`src/rtl/mips_define.sv`:
```
// rtl/mips_define.sv - shared MIPS EXE/CP0 codes, register numbers and bit positions
package mips_define;

  // Coprocessor operation codes issued by the decode controller
  localparam logic [1:0] EXE_CP_NONE  = 2'd0;
  localparam logic [1:0] EXE_CP_STORE = 2'd1;
  localparam logic [1:0] EXE_CP_ERET  = 2'd2;
  localparam logic [1:0] EXE_CP_RSVD  = 2'd3;

  // CP0 register numbers
  localparam logic [4:0] CP0_SR    = 5'd12;
  localparam logic [4:0] CP0_CAUSE = 5'd13;
  localparam logic [4:0] CP0_EPC   = 5'd14;
  localparam logic [4:0] CP0_EHBR  = 5'd15;

  // Architectural bit positions
  localparam int SR_IE     = 0;
  localparam int CAUSE_IP2 = 10;

  // Redirect sequencer states
  typedef enum logic [1:0] {
    ST_IDLE  = 2'd0,
    ST_REDIR = 2'd1,
    ST_FLUSH = 2'd2
  } cp0_state_t;

endpackage

```
`src/rtl/cp0_unit_sync_edge.sv`:
```
// rtl/cp0_unit_sync_edge.sv - N-stage synchroniser with rising-edge pulse
module sync_edge #(
  parameter int STAGES = 2
) (
  input  logic clk,
  input  logic rst,
  input  logic din,
  output logic rise
);

  logic [STAGES-1:0] sync_q;
  logic              last_q;

  // Shift the asynchronous input through the synchroniser and keep one
  // extra flop of history so a held level produces a single pulse
  always_ff @(posedge clk or posedge rst) begin
    if (rst) begin
      sync_q <= '0;
      last_q <= 1'b0;
    end else begin
      sync_q <= {sync_q[STAGES-2:0], din};
      last_q <= sync_q[STAGES-1];
    end
  end

  assign rise = sync_q[STAGES-1] & ~last_q;

endmodule

```
`src/rtl/cp0_unit.sv`:
```
// rtl/cp0_unit.sv - MIPS coprocessor 0: status/cause/EPC/handler base and PC redirect
module cp0_unit
  import mips_define::*;
#(
  parameter logic [31:0] HANDLER_RST  = 32'h0000_0008,
  parameter int          SYNC_STAGES  = 2,
  parameter int          FLUSH_CYCLES = 3
) (
  input  logic        clk,
  input  logic        rst,
  input  logic        en,
  input  logic [1:0]  oper,
  input  logic [4:0]  addr_r,
  output logic [31:0] data_r,
  input  logic [4:0]  addr_w,
  input  logic [31:0] data_w,
  input  logic [31:0] ret_addr,
  input  logic        ret_valid,
  input  logic        ir_in,
  output logic        jump_en,
  output logic [31:0] jump_addr,
  output logic        int_pending
);

  localparam int CNT_W = (FLUSH_CYCLES > 1) ? $clog2(FLUSH_CYCLES) : 1;
  localparam logic [CNT_W-1:0] CNT_LOAD = CNT_W'(FLUSH_CYCLES - 1);

  cp0_state_t       state;
  logic [CNT_W-1:0] flush_cnt;
  logic             sr_ie;
  logic [31:0]      epc;
  logic [31:2]      ehbr;
  logic             pending;
  logic             ir_rise;

  logic             in_idle;
  logic             do_eret;
  logic             do_store;
  logic             do_irq;

  sync_edge #(
    .STAGES (SYNC_STAGES)
  ) u_sync_edge (
    .clk  (clk),
    .rst  (rst),
    .din  (ir_in),
    .rise (ir_rise)
  );

  // Decode this cycle's action; ERET beats MTC0, which beats interrupt entry.
  // Only NONE (and the reserved code, treated as NONE) leaves room for an interrupt.
  always_comb begin
    in_idle  = (state == ST_IDLE);
    do_eret  = in_idle & en & (oper == EXE_CP_ERET);
    do_store = in_idle & en & (oper == EXE_CP_STORE);
    do_irq   = in_idle & en & ((oper == EXE_CP_NONE) | (oper == EXE_CP_RSVD))
             & pending & sr_ie & ret_valid;
  end

  // Redirect sequencer: one-cycle jump pulse, then a flush window with interrupts held off
  always_ff @(posedge clk or posedge rst) begin
    if (rst) begin
      state     <= ST_IDLE;
      flush_cnt <= '0;
      jump_en   <= 1'b0;
      jump_addr <= 32'h0;
    end else begin
      case (state)
        ST_IDLE: begin
          jump_en <= 1'b0;
          if (do_eret) begin
            jump_en   <= 1'b1;
            jump_addr <= epc;
            state     <= ST_REDIR;
          end else if (do_irq) begin
            jump_en   <= 1'b1;
            jump_addr <= {ehbr, 2'b00};
            state     <= ST_REDIR;
          end
        end
        ST_REDIR: begin
          jump_en   <= 1'b0;
          flush_cnt <= CNT_LOAD;
          state     <= ST_FLUSH;
        end
        ST_FLUSH: begin
          jump_en <= 1'b0;
          if (flush_cnt == '0) begin
            state <= ST_IDLE;
          end else begin
            flush_cnt <= flush_cnt - 1'b1;
          end
        end
        default: begin
          jump_en <= 1'b0;
          state   <= ST_IDLE;
        end
      endcase
    end
  end

  // Architectural registers; CAUSE has no storage of its own, it mirrors pending
  always_ff @(posedge clk or posedge rst) begin
    if (rst) begin
      sr_ie <= 1'b0;
      epc   <= 32'h0;
      ehbr  <= HANDLER_RST[31:2];
    end else if (do_eret) begin
      sr_ie <= 1'b1;
    end else if (do_store) begin
      case (addr_w)
        CP0_SR:   sr_ie <= data_w[SR_IE];
        CP0_EPC:  epc   <= data_w;
        CP0_EHBR: ehbr  <= data_w[31:2];
        default:  ;
      endcase
    end else if (do_irq) begin
      sr_ie <= 1'b0;
      epc   <= ret_addr;
    end
  end

  // Latched interrupt request: armed by each synchronised rising edge, cleared on entry
  always_ff @(posedge clk or posedge rst) begin
    if (rst) begin
      pending <= 1'b0;
    end else begin
      pending <= (pending & ~do_irq) | ir_rise;
    end
  end

  // MFC0 read port; reads see register contents before any same-cycle write
  always_comb begin
    data_r = 32'h0;
    case (addr_r)
      CP0_SR:    data_r[SR_IE]     = sr_ie;
      CP0_CAUSE: data_r[CAUSE_IP2] = pending;
      CP0_EPC:   data_r            = epc;
      CP0_EHBR:  data_r            = {ehbr, 2'b00};
      default:   data_r            = 32'h0;
    endcase
  end

  assign int_pending = pending;

endmodule
```
`config.mk`:
```
export PLATFORM = asap7
export DESIGN_NAME = cp0_unit
export DESIGN_NICKNAME = d
export VERILOG_FILES = /design/src/rtl/mips_define.sv /design/src/rtl/cp0_unit_sync_edge.sv /design/src/rtl/cp0_unit.sv
export SDC_FILE = /design/constraint.sdc
export NUM_CORES = 1
export LEC_CHECK = 0
export ABC_AREA = 1
export BUFFER_PORTS_ARGS = -buffer_cell BUFx4_ASAP7_75t_R
export CAP_MARGIN = 20
export CORE_UTILIZATION = 57
export CORNER = TC
export CTS_CLUSTER_SIZE = 28
export DETAILED_ROUTE_END_ITERATION = 10
export GPL_TIMING_DRIVEN = 0
export PLACE_DENSITY = 0.91
export SETUP_SLACK_MARGIN = 40.0
export SLEW_MARGIN = 10
export SYNTH_ARGS = -nofsm -noshare
export SYNTH_HDL_FRONTEND = slang
export SYNTH_SLANG_ARGS = --single-unit
```
`constraint.sdc`:
```
# times in ps, capacitances in fF
create_clock -name clk -period 590 [get_ports clk]
set_clock_uncertainty 10 [all_clocks]
set_input_delay 29.5 -clock clk [delete_from_list [all_inputs] [get_ports clk]]
set_output_delay 29.5 -clock clk [all_outputs]
set_load 2 [all_outputs]
```
==> results of run 1 <==
[cells in the final DEF (no fill, tap or decap), drive strengths merged]
cell       synthesis  final
NOR3               2      2
NAND2            319    319
AOI22              1      1
AND2               1      1
DFFASRHQN        104    104
AND3               6      6
NAND3             34     34
OA21              31     31
OAI22              2      2
AO21               2      2
INV              117    119
OAI21             39     39
AO22              31     31
OR3                2      2
TIEHI              1    104
XNOR2              1      1
BUF               46    305
NOR2              69     69
XOR2               1      1
AOI21              4      4
[what timing repair did]
item                      CTS  global route
setup buffers               0             0
hold endpoints to repair   91             2
hold buffers               95             2
[per-layer routing]
metal  wire [um]  GRT usage, %  vias up
M7             0             0        -
M6             0             0        0
M5           124          4.57        0
M4           313          3.26      113
M3          1290          27.6      669
M2           767          27.4     4256
M1             -             -     3078
[kinds of logic after synthesis]
logic type,synth area share (%)
AOI/OAI and AO/OA,12.5
and+or+nand+nor,39.9
buffers and inverters,8.91
other,0.0425
xor gates and xnor gates,0.312
DFF,38.3
[stage by stage]
step | instance area (sq um) | total power (W) | worst slack (ps) | util [%] | hold slack (ps)
after floorplan | 107 | 0.000451 | 154 | - | 9.12
after global placement | 125 | 0.000526 | 21.8 | 70.7 | 32.1
after detailed placement | 126 | 0.000532 | 262 | 71.1 | 32.1
after CTS | 135 | 0.000655 | 259 | 76.0 | 0.0112
after global routing | 135 | 0.000680 | 245 | 76.1 | 0.743
final | 135 | 0.000657 | 255 | 76.1 | 4.16
[tightest hold or removal path: cells and delay by family]
kind | cells | cell delay [ps]
and+or+nand+nor | 2 | 25
buffers and inverters | 2 | 42
[area by class of cell]
class                           instances  area [sq um]
Multi-Input combinational cell        545          54.3
Tap cell                               98          2.86
Clock buffer                           14          1.59
Clock inverter                          2         0.146
Sequential cell                       104          39.4
Buffer                                 46          4.04
Timing Repair Buffer                  245          22.7
Fill cell                             835          42.4
Tie cell                              104          4.55
Inverter                              117          5.16
[final timing paths]
path,to,slack (ps),cells after the start
max in group asynchronous,ehbr[3],450,5
setup reg to reg,epc[1],255,9
min in group asynchronous,u_sync_edge.sync_q[1],10,4
hold reg to reg,u_sync_edge.sync_q[1],37,1
hold / removal,ehbr[10],4,4
setup / recovery,epc[1],255,9
[power by group]
| part | total [W] | switching (W) | internal, W |
|---|---|---|---|
| Sequential | 0.000238 | 0.0000212 | 0.000217 |
| Clock | 0.000116 | 0.0000669 | 0.0000493 |
| Combinational | 0.000302 | 0.000176 | 0.000126 |
[Yosys cell counts]
cell type | number | area, sq um
BUFx6f | 7 | 1.02
NOR2x2 | 2 | 0.292
AOI22x1 | 1 | 0.146
OA21x2 | 31 | 3.16
NOR3x1 | 2 | 0.321
NOR2x1 | 67 | 5.86
XNOR2x2 | 1 | 0.160
OAI21x1 | 39 | 4.55
OR3x1 | 2 | 0.175
AND2x2 | 1 | 0.0875
NAND2x1 | 315 | 27.6
NAND3x1 | 32 | 5.13
BUFx2 | 31 | 2.26
AOI21x1 | 4 | 0.467
TIEHIx1 | 1 | 0.0437
BUFx3 | 6 | 0.525
NAND3x2 | 2 | 0.583
NAND2x2 | 4 | 0.583
XOR2x2 | 1 | 0.160
BUFx4f | 2 | 0.233
AO22x1 | 31 | 4.07
INVx2 | 1 | 0.0583
DFFASRHQNx1 | 104 | 39.4
INVx1 | 116 | 5.07
AND3x1 | 6 | 0.525
OAI22x1 | 2 | 0.292
AO21x1 | 2 | 0.175
[registers in the layout, summed over array words and instances (netlist names), 2 cells and up]
signal	flops
epc	32
jump_addr	32
ehbr	30
flush_cnt	2
state	2
u_sync_edge.sync_q	2
==> impl_metrics.json, run 1 <==
{
  "status": "complete, no violations",
  "tns_ps": 0,
  "grt_max_degree": 42,
  "ys_types": 27,
  "wl_mm": 2.50,
  "drt_iter0_drc": 114,
  "cpPeakStageDelay_ps": 94,
  "h-tree-depth": 3,
  "place_inst": 1162,
  "yosysWarningCount": 1,
  "cp.required_ps": 629,
  "slew_violations": 0,
  "arrival_ps": 374,
  "ios": 147,
  "setup_violations": 0,
  "fin_cells": 1275,
  "io_buffers": 146,
  "cts_tree": "done",
  "avgViaCountPerCell": 6.37,
  "synth_area_per_cell_sq_um": 0.127,
  "critical_path_class": "reg -> reg",
  "core_area_sq_um": 177,
  "grt_pass1_wl_mm": 3.91,
  "crit_chain": "NAND2x2 > NOR2x2 > NAND2x2 > BUFx3 > NAND2x1 > NAND2x1 > BUFx2 > NAND2x1 > NAND2x1",
  "leakage_nw": 106,
  "crit_family": "simple AND/OR/NAND/NOR gates",
  "gp_congestion": 0.586,
  "clock.fmax_ghz": 2.98,
  "cts_resized": 0,
  "period_share_pct": 56.8,
  "clkLatencyLatePin_ps": 66,
  "dr.pass1.iters": 3,
  "cts.sinks": 104,
  "max_cap_violations": 0,
  "clock_tree.buffer_depth": 2,
  "tightestPinTransition_ps": 99.5,
  "chipWidth_um": 15.4,
  "finalHoldViolCount": 0,
  "die_area_sq_um": 238,
  "crit_top_cell": "NAND2x1",
  "cp_num_buf_inv": 2,
  "cts_root_buffer": "BUFx4",
  "drc_errors": 0,
  "grt-ovfl-total": 0,
  "start_util_pct": 58.1,
  "min_from": "data_w[10]",
  "vdd_drop_max_v": 0.00172,
  "num_vias": 8116,
  "synth_area_sq_um": 103,
  "num_rows": 49,
  "grt_use_total_pct": 12.9,
  "first_global_vias": 7711,
  "ys_ff_latch": 104,
  "max_slew_margin_pct": 68.9,
  "antenna_cells": 0,
  "cp-startpoint": "state[0]",
  "syn_to_final_growth_pct": 30.9,
  "die_h_um": 15.4,
  "cts_buffers": 9,
  "cp_max_fo": 10,
  "ys_seq_area_share_pct": 38.3,
  "crit_path_end_kind": "flop",
  "synth_cells": 813,
  "nets": 1253,
  "dp_hpwl_mm": 1.73,
  "rsz0062_at_grt": "false",
  "r2r-start": "state[0]",
  "p_per_area_nw_per_um2": 4870,
  "drive_above_1_share_pct": 29.8,
  "post_drt_wl_per_cell_um": 1.96,
  "period_minus_slack_ps": 335,
  "clkTransAtPathRegs_ps": 28,
  "postRouteAntennaNets": 0,
  "critPathLaunchType": "flop",
  "critPathSlowestCell": "DFFASRHQNx1",
  "hold_path_class": "in -> reg"
}
Power figures use the tool's default switching activity.
==> inputs of run 2 (changes only) <==
--- a/config.mk
+++ b/config.mk
@@ -5,15 +5,15 @@
 export SDC_FILE = /design/constraint.sdc
 export NUM_CORES = 1
 export LEC_CHECK = 0
-export ABC_AREA = 1
+export ABC_AREA = 0
 export BUFFER_PORTS_ARGS = -buffer_cell BUFx4_ASAP7_75t_R
 export CAP_MARGIN = 20
-export CORE_UTILIZATION = 57
+export CORE_UTILIZATION = 56
 export CORNER = TC
 export CTS_CLUSTER_SIZE = 28
 export DETAILED_ROUTE_END_ITERATION = 10
 export GPL_TIMING_DRIVEN = 0
-export PLACE_DENSITY = 0.91
+export PLACE_DENSITY = 0.92
 export SETUP_SLACK_MARGIN = 40.0
 export SLEW_MARGIN = 10
 export SYNTH_ARGS = -nofsm -noshare
==> constraint.sdc (replaced) <==
# times in ps, capacitances in fF
create_clock -name clk -period 310 [get_ports clk]
set_clock_uncertainty 10 [all_clocks]
set_input_delay 15.5 -clock clk [delete_from_list [all_inputs] [get_ports clk]]
set_output_delay 15.5 -clock clk [all_outputs]
set_load 2 [all_outputs]
==> impl_metrics.json, run 2 <==
{
  "critical_path_class": "reg -> reg",
  "synth_xor_area_share_pct": 0.382,
  "clock.fmax_ghz": 3.25,
  "period_share_pct": 99.4,
  "avgViaCountPerCell": 7.18,
  "tns_ps": 0,
  "cts_buffers": 9,
  "synthDominantCellAreaShare_pct": 46.9,
  "final_cell_mix": "BUFx4, BUFx2, DFFASRHQNx1, TIEHIx1, AO21x1",
  "synth_area_per_cell_sq_um": 0.144,
  "synth_compound_area_share_pct": 25.6,
  "max_slew_margin_pct": 65.3,
  "multiInputGateArea_sq_um": 42.3,
  "dp_hpwl_mm": 1.53,
  "place_inst": 922,
  "wl_mm": 2.74,
  "start_util_pct": 56.6,
  "yosysWarningCount": 1,
  "vdd_drop_max_v": 0.00497,
  "grt-ovfl-total": 0,
  "drc_errors": 0,
  "clock_tree.buffer_depth": 2,
  "synth_comb_area_leader": "compound AO/OA/AOI/OAI gates",
  "synth.top_cells.by_count": "DFFASRHQNx1, NAND2x1, AO21x1",
  "grt_use_total_pct": 15.1,
  "yosysMostFrequentCell": "DFFASRHQNx1",
  "status": "complete, no violations",
  "worst_slack_ps": 1.94,
  "first_global_vias": 7094,
  "cts_tree": "done",
  "cts.sinks": 104,
  "p_per_area_nw_per_um2": 14600,
  "final_common_cell": "BUFx4",
  "synth_cells": 583,
  "ys_seq_area_share_pct": 46.9,
  "clkTransAtPathRegs_ps": 30,
  "nets": 1082,
  "finalHoldViolCount": 0,
  "hold_path_class": "in -> reg",
  "drt_iter0_drc": 214,
  "synth.area.top_cells": "DFFASRHQNx1, OA21x2, NAND2x1",
  "core_area_sq_um": 148,
  "cts_root_buffer": "BUFx4",
  "slew_violations": 0,
  "ys_ff_latch": 104,
  "grt_use_m4_pct": 4.39,
  "fin_cells": 1096,
  "fillCellCount": 488,
  "leakage_nw": 123,
  "postRouteAntennaNets": 0,
  "finalPower_w": 0.00189,
  "drive_above_1_share_pct": 56.4,
  "die_h_um": 14.2,
  "die_area_sq_um": 203,
  "period_minus_slack_ps": 308,
  "num_vias": 7866,
  "postLayoutCoreUtil_pct": 87.2,
  "clkLatencyLatePin_ps": 68,
  "critPathLaunchType": "flop",
  "synth_area_sq_um": 84.0,
  "tightestPinTransition_ps": 111,
  "gp_congestion": 0.594,
  "syn_to_final_growth_pct": 54.0,
  "synth_async_sr_flop_share_pct": 100,
  "grt_pass1_wl_mm": 3.75,
  "ys_types": 29,
  "dpl_worst_slack_ps": -7.42,
  "num_rows": 45,
  "cp_max_fo": 10,
  "gr-usage-m2_pct": 31.4,
  "use_m3_pct": 32.8,
  "h-tree-depth": 3,
  "r2r_slack_ps": 2,
  "dr.pass1.iters": 4,
  "io_buffers": 144,
  "top_regs": "epc x32, jump_addr x32, ehbr x30",
  "synth-main-ff-cell": "DFFASRHQNx1",
  "cp.required_ps": 351,
  "chipWidth_um": 14.2,
  "crit_path_end_kind": "flop",
  "synth_area_leader_cell": "DFFASRHQNx1",
  "post_drt_wl_per_cell_um": 2.50,
  "synth-adder-area-share_pct": 0,
  "antenna_cells": 0,
  "synthSimpleGateAreaFrac_pct": 19.6,
  "ios": 147,
  "setup_violations": 0,
  "grt_max_degree": 42,
  "rsz0062_at_grt": "true",
  "arrival_ps": 349,
  "grt-busiest-layer": "M3",
  "regArea_sq_um": 39.4,
  "max_cap_violations": 0
}
-- run 2: cell types whose count changed in the layout (fill, tap and decap cells not counted), sizes merged, moves of 31 or more --
cell,change
NAND2,-250
INV,-66
AO21,+64
AND2,+62
BUF,+56
OAI21,-39
NOR2,-35
NAND3,-32
AO22,-31
OA21,+31
-- run 2: final cells by class --
class,count,area share [%]
Timing Repair Buffer,304,23.0
Tie cell,104,3.52
Multi-Input combinational cell,384,32.7
Inverter,51,1.75
Tap cell,90,2.03
Clock buffer,14,1.23
Sequential cell,104,30.5
Clock inverter,2,0.113
Buffer,43,5.11
-- run 2: kinds of logic (layout without fill, tap and decap cells) --
group	Yosys count	in the layout
XOR/XNOR	2	2
flip-flops	104	104
AND/OR/NAND/NOR	184	184
buffers and inverters	94	414
AO/OA/AOI/OAI	198	198
other	1	104
-- run 2: report_power, final --
| group | internal, W | leakage (nW) | switching, W |
|---|---|---|---|
| combinational | 0.000514 | 101 | 0.000353 |
| sequential | 0.000603 | 19.7 | 0.000190 |
| clock | 0.0000939 | 2.08 | 0.000132 |
| total | 0.00121 | 123 | 0.000674 |
-- run 2: path summary, 6_finish.rpt --
| check | from | endpoint | depth (start not counted) |
|---|---|---|---|
| max | state[0] | ehbr[28] | 8 |
| max reg2reg | state[0] | ehbr[28] | 8 |
| max in group asynchronous | rst | jump_addr[24] | 8 |
| min | ret_addr[0] | epc[0] | 4 |
| min reg2reg | u_sync_edge.sync_q[0] | u_sync_edge.sync_q[1] | 1 |
| min in group asynchronous | rst | ehbr[3] | 6 |
-- run 2: routing by layer --
layer | wire, um | vias to the layer above
M1 | - | 2654
M2 | 732 | 4128
M3 | 1410 | 905
M4 | 430 | 177
M5 | 170 | 2
M6 | 0 | 0
M7 | 0 | -
-- run 2: worst max-delay path, cell delays in order (launching register included) --
cell and delay [ps]:
DFFASRHQNx1 65, BUFx6f 22, NAND3x2 10, OR3x2 39, OR5x1 46, BUFx6f 30
BUFx12f 26, NAND2x1 12, OA21x2 25
-- run 2: timing repair --
action / 4_1_cts / 5_1_grt
endpoints found under the hold margin: 89 / 23
resized for setup: 114 / 34
pin swaps: 6 / 9
gates cloned: 14 / 1
hold buffers: 93 / 25
setup endpoints to repair: 106 / 107
setup buffers: 22 / 3
-- run 2: per-stage QoR --
stage	cell area, sq um	hold slack (ps)
3_5_place_dp	109	18.4
5_1_grt	129	-0.416
3_3_place_gp	108	18.1
2_1_floorplan	90.9	-4.88
6_report	129	1.11
4_1_cts	125	0.130
==> inputs of run 3 (changes only) <==
--- a/config.mk
+++ b/config.mk
@@ -13,7 +13,7 @@
 export CTS_CLUSTER_SIZE = 28
 export DETAILED_ROUTE_END_ITERATION = 10
 export GPL_TIMING_DRIVEN = 0
-export PLACE_DENSITY = 0.92
+export PLACE_DENSITY = 0.79
 export SETUP_SLACK_MARGIN = 40.0
 export SLEW_MARGIN = 10
 export SYNTH_ARGS = -nofsm -noshare
==> impl_metrics.json, run 3 (synthesis results as in run 2) <==
{
  "cp.required_ps": 350,
  "multiInputGateArea_sq_um": 41.4,
  "final_cell_mix": "BUFx4, BUFx2, DFFASRHQNx1, TIEHIx1, AO21x1",
  "max_cap_violations": 0,
  "hold_path_class": "in -> reg",
  "clock_tree.buffer_depth": 2,
  "drc_errors": 0,
  "postLayoutCoreUtil_pct": 87.0,
  "postRouteAntennaNets": 0,
  "period_minus_slack_ps": 302,
  "dr.pass1.iters": 4,
  "grt_pass1_wl_mm": 3.60,
  "clkTransAtPathRegs_ps": 28,
  "nets": 1101,
  "post_drt_wl_per_cell_um": 2.18,
  "core_area_sq_um": 148,
  "leakage_nw": 122,
  "grt-ovfl-total": 0,
  "critical_path_class": "reg -> reg",
  "fin_cells": 1115,
  "top_regs": "epc x32, jump_addr x32, ehbr x30",
  "drive_above_1_share_pct": 55.6,
  "ios": 147,
  "cts_root_buffer": "BUFx4",
  "final_area_sq_um": 129,
  "finalHoldViolCount": 0,
  "slew_violations": 0,
  "clkLatencyLatePin_ps": 67,
  "dp_hpwl_mm": 1.51,
  "regArea_sq_um": 39.4,
  "wl_mm": 2.44,
  "p_per_area_nw_per_um2": 14100,
  "h-tree-depth": 3,
  "drt_iter0_drc": 127,
  "vdd_drop_max_v": 0.00413,
  "antenna_cells": 0,
  "arrival_ps": 343,
  "chipWidth_um": 14.2,
  "cts_tree": "done",
  "first_global_vias": 7123,
  "fillCellCount": 540,
  "start_util_pct": 56.6,
  "cts_buffers": 9,
  "worst_slack_ps": 7.65,
  "die_area_sq_um": 203,
  "rsz0062_at_grt": "true",
  "dpl_worst_slack_ps": -8.61,
  "avgViaCountPerCell": 6.62,
  "status": "complete, no violations",
  "setup_violations": 0,
  "num_rows": 45,
  "max_slew_margin_pct": 71.3,
  "gp_congestion": 0.570,
  "grt_max_degree": 41,
  "place_inst": 922,
  "tightestPinTransition_ps": 91.9,
  "period_share_pct": 97.5,
  "grt_use_total_pct": 14.4,
  "cp_max_fo": 5,
  "crit_path_end_kind": "flop",
  "finalPower_w": 0.00182,
  "cts.sinks": 104,
  "critPathLaunchType": "flop",
  "placed_area_sq_um": 109,
  "die_h_um": 14.2,
  "num_vias": 7381,
  "final_common_cell": "BUFx4",
  "syn_to_final_growth_pct": 53.6,
  "clock.fmax_ghz": 3.31,
  "io_buffers": 144
}
-- run 3: cell count changes in the layout (fill, tap and decap cells not counted), moves of 2 or more --
cell     change
BUFx10       +3
NOR2x2      -12
BUFx8        -3
BUFx3        +3
BUFx12f      -4
BUFx2       +20
NAND2x1      +4
INVx4        +2
NOR2x1      +12
NAND2x2      -4
-- run 3: stage by stage --
stage	hold slack [ps]	setup TNS, ps
2_1_floorplan	-4.88	0
3_3_place_gp	18.0	-97.1
3_5_place_dp	18.0	-221
4_1_cts	0.185	0
5_1_grt	4.48	0
6_report	5.33	0
-- run 3: cell type report --
type,count,share of cell area [%]
Buffer,43,4.92
Clock buffer,13,1.24
Clock inverter,3,0.192
Inverter,51,1.75
Multi-Input combinational cell,384,32.1
Sequential cell,104,30.6
Tap cell,90,2.03
Tie cell,104,3.53
Timing Repair Buffer,323,23.7
-- run 3: what timing repair did --
action | 4_1_cts | 5_1_grt
endpoints found under the setup margin | 106 | 104
gates cloned | 10 | 4
hold buffers | 124 | 14
pin swaps | 7 | 7
endpoints found under the hold margin | 95 | 13
resized for setup | 88 | 30
setup buffers | 17 | 8
-- run 3: power by group --
group	leakage (nW)	total (W)	switching, W	internal [W]
sequential	19.7	0.000773	0.000170	0.000603
clock	2.34	0.000232	0.000132	0.000101
combinational	99.5	0.000814	0.000326	0.000487
-- run 3: routing by layer --
layer  up-vias  wire [um]  track usage (%)  part of all wire [%]
M7           -          0                0                     0
M4         120        342             3.25                    14
M1        2692          -                -                     -
M2        3914        732             31.2                    30
M6           0          0                0                     0
M3         655       1240             31.2                    51
M5           0        116             4.48                   4.8
-- run 3: path summary, 6_finish.rpt --
check                                           start               endpoint  slack (ps)  cells after the start
worst max-delay path                         state[0]                ehbr[2]           8                      8
worst min-delay path                               en               state[0]           5                      5
worst max register to register               state[0]                ehbr[2]           8                      8
worst min register to register  u_sync_edge.sync_q[0]  u_sync_edge.sync_q[1]          37                      1
max in group asynchronous                         rst          jump_addr[30]         191                      6
min in group asynchronous                         rst           jump_addr[7]          10                      5
-- run 3: worst max-delay path, stage by stage (launching register included) --
cell         delay (ps)
DFFASRHQNx1          63
BUFx6f               21
NAND3x2              10
OR3x2                38
OR5x1                51
BUFx6f               32
BUFx12f              23
NAND2x1              11
OA21x2               23
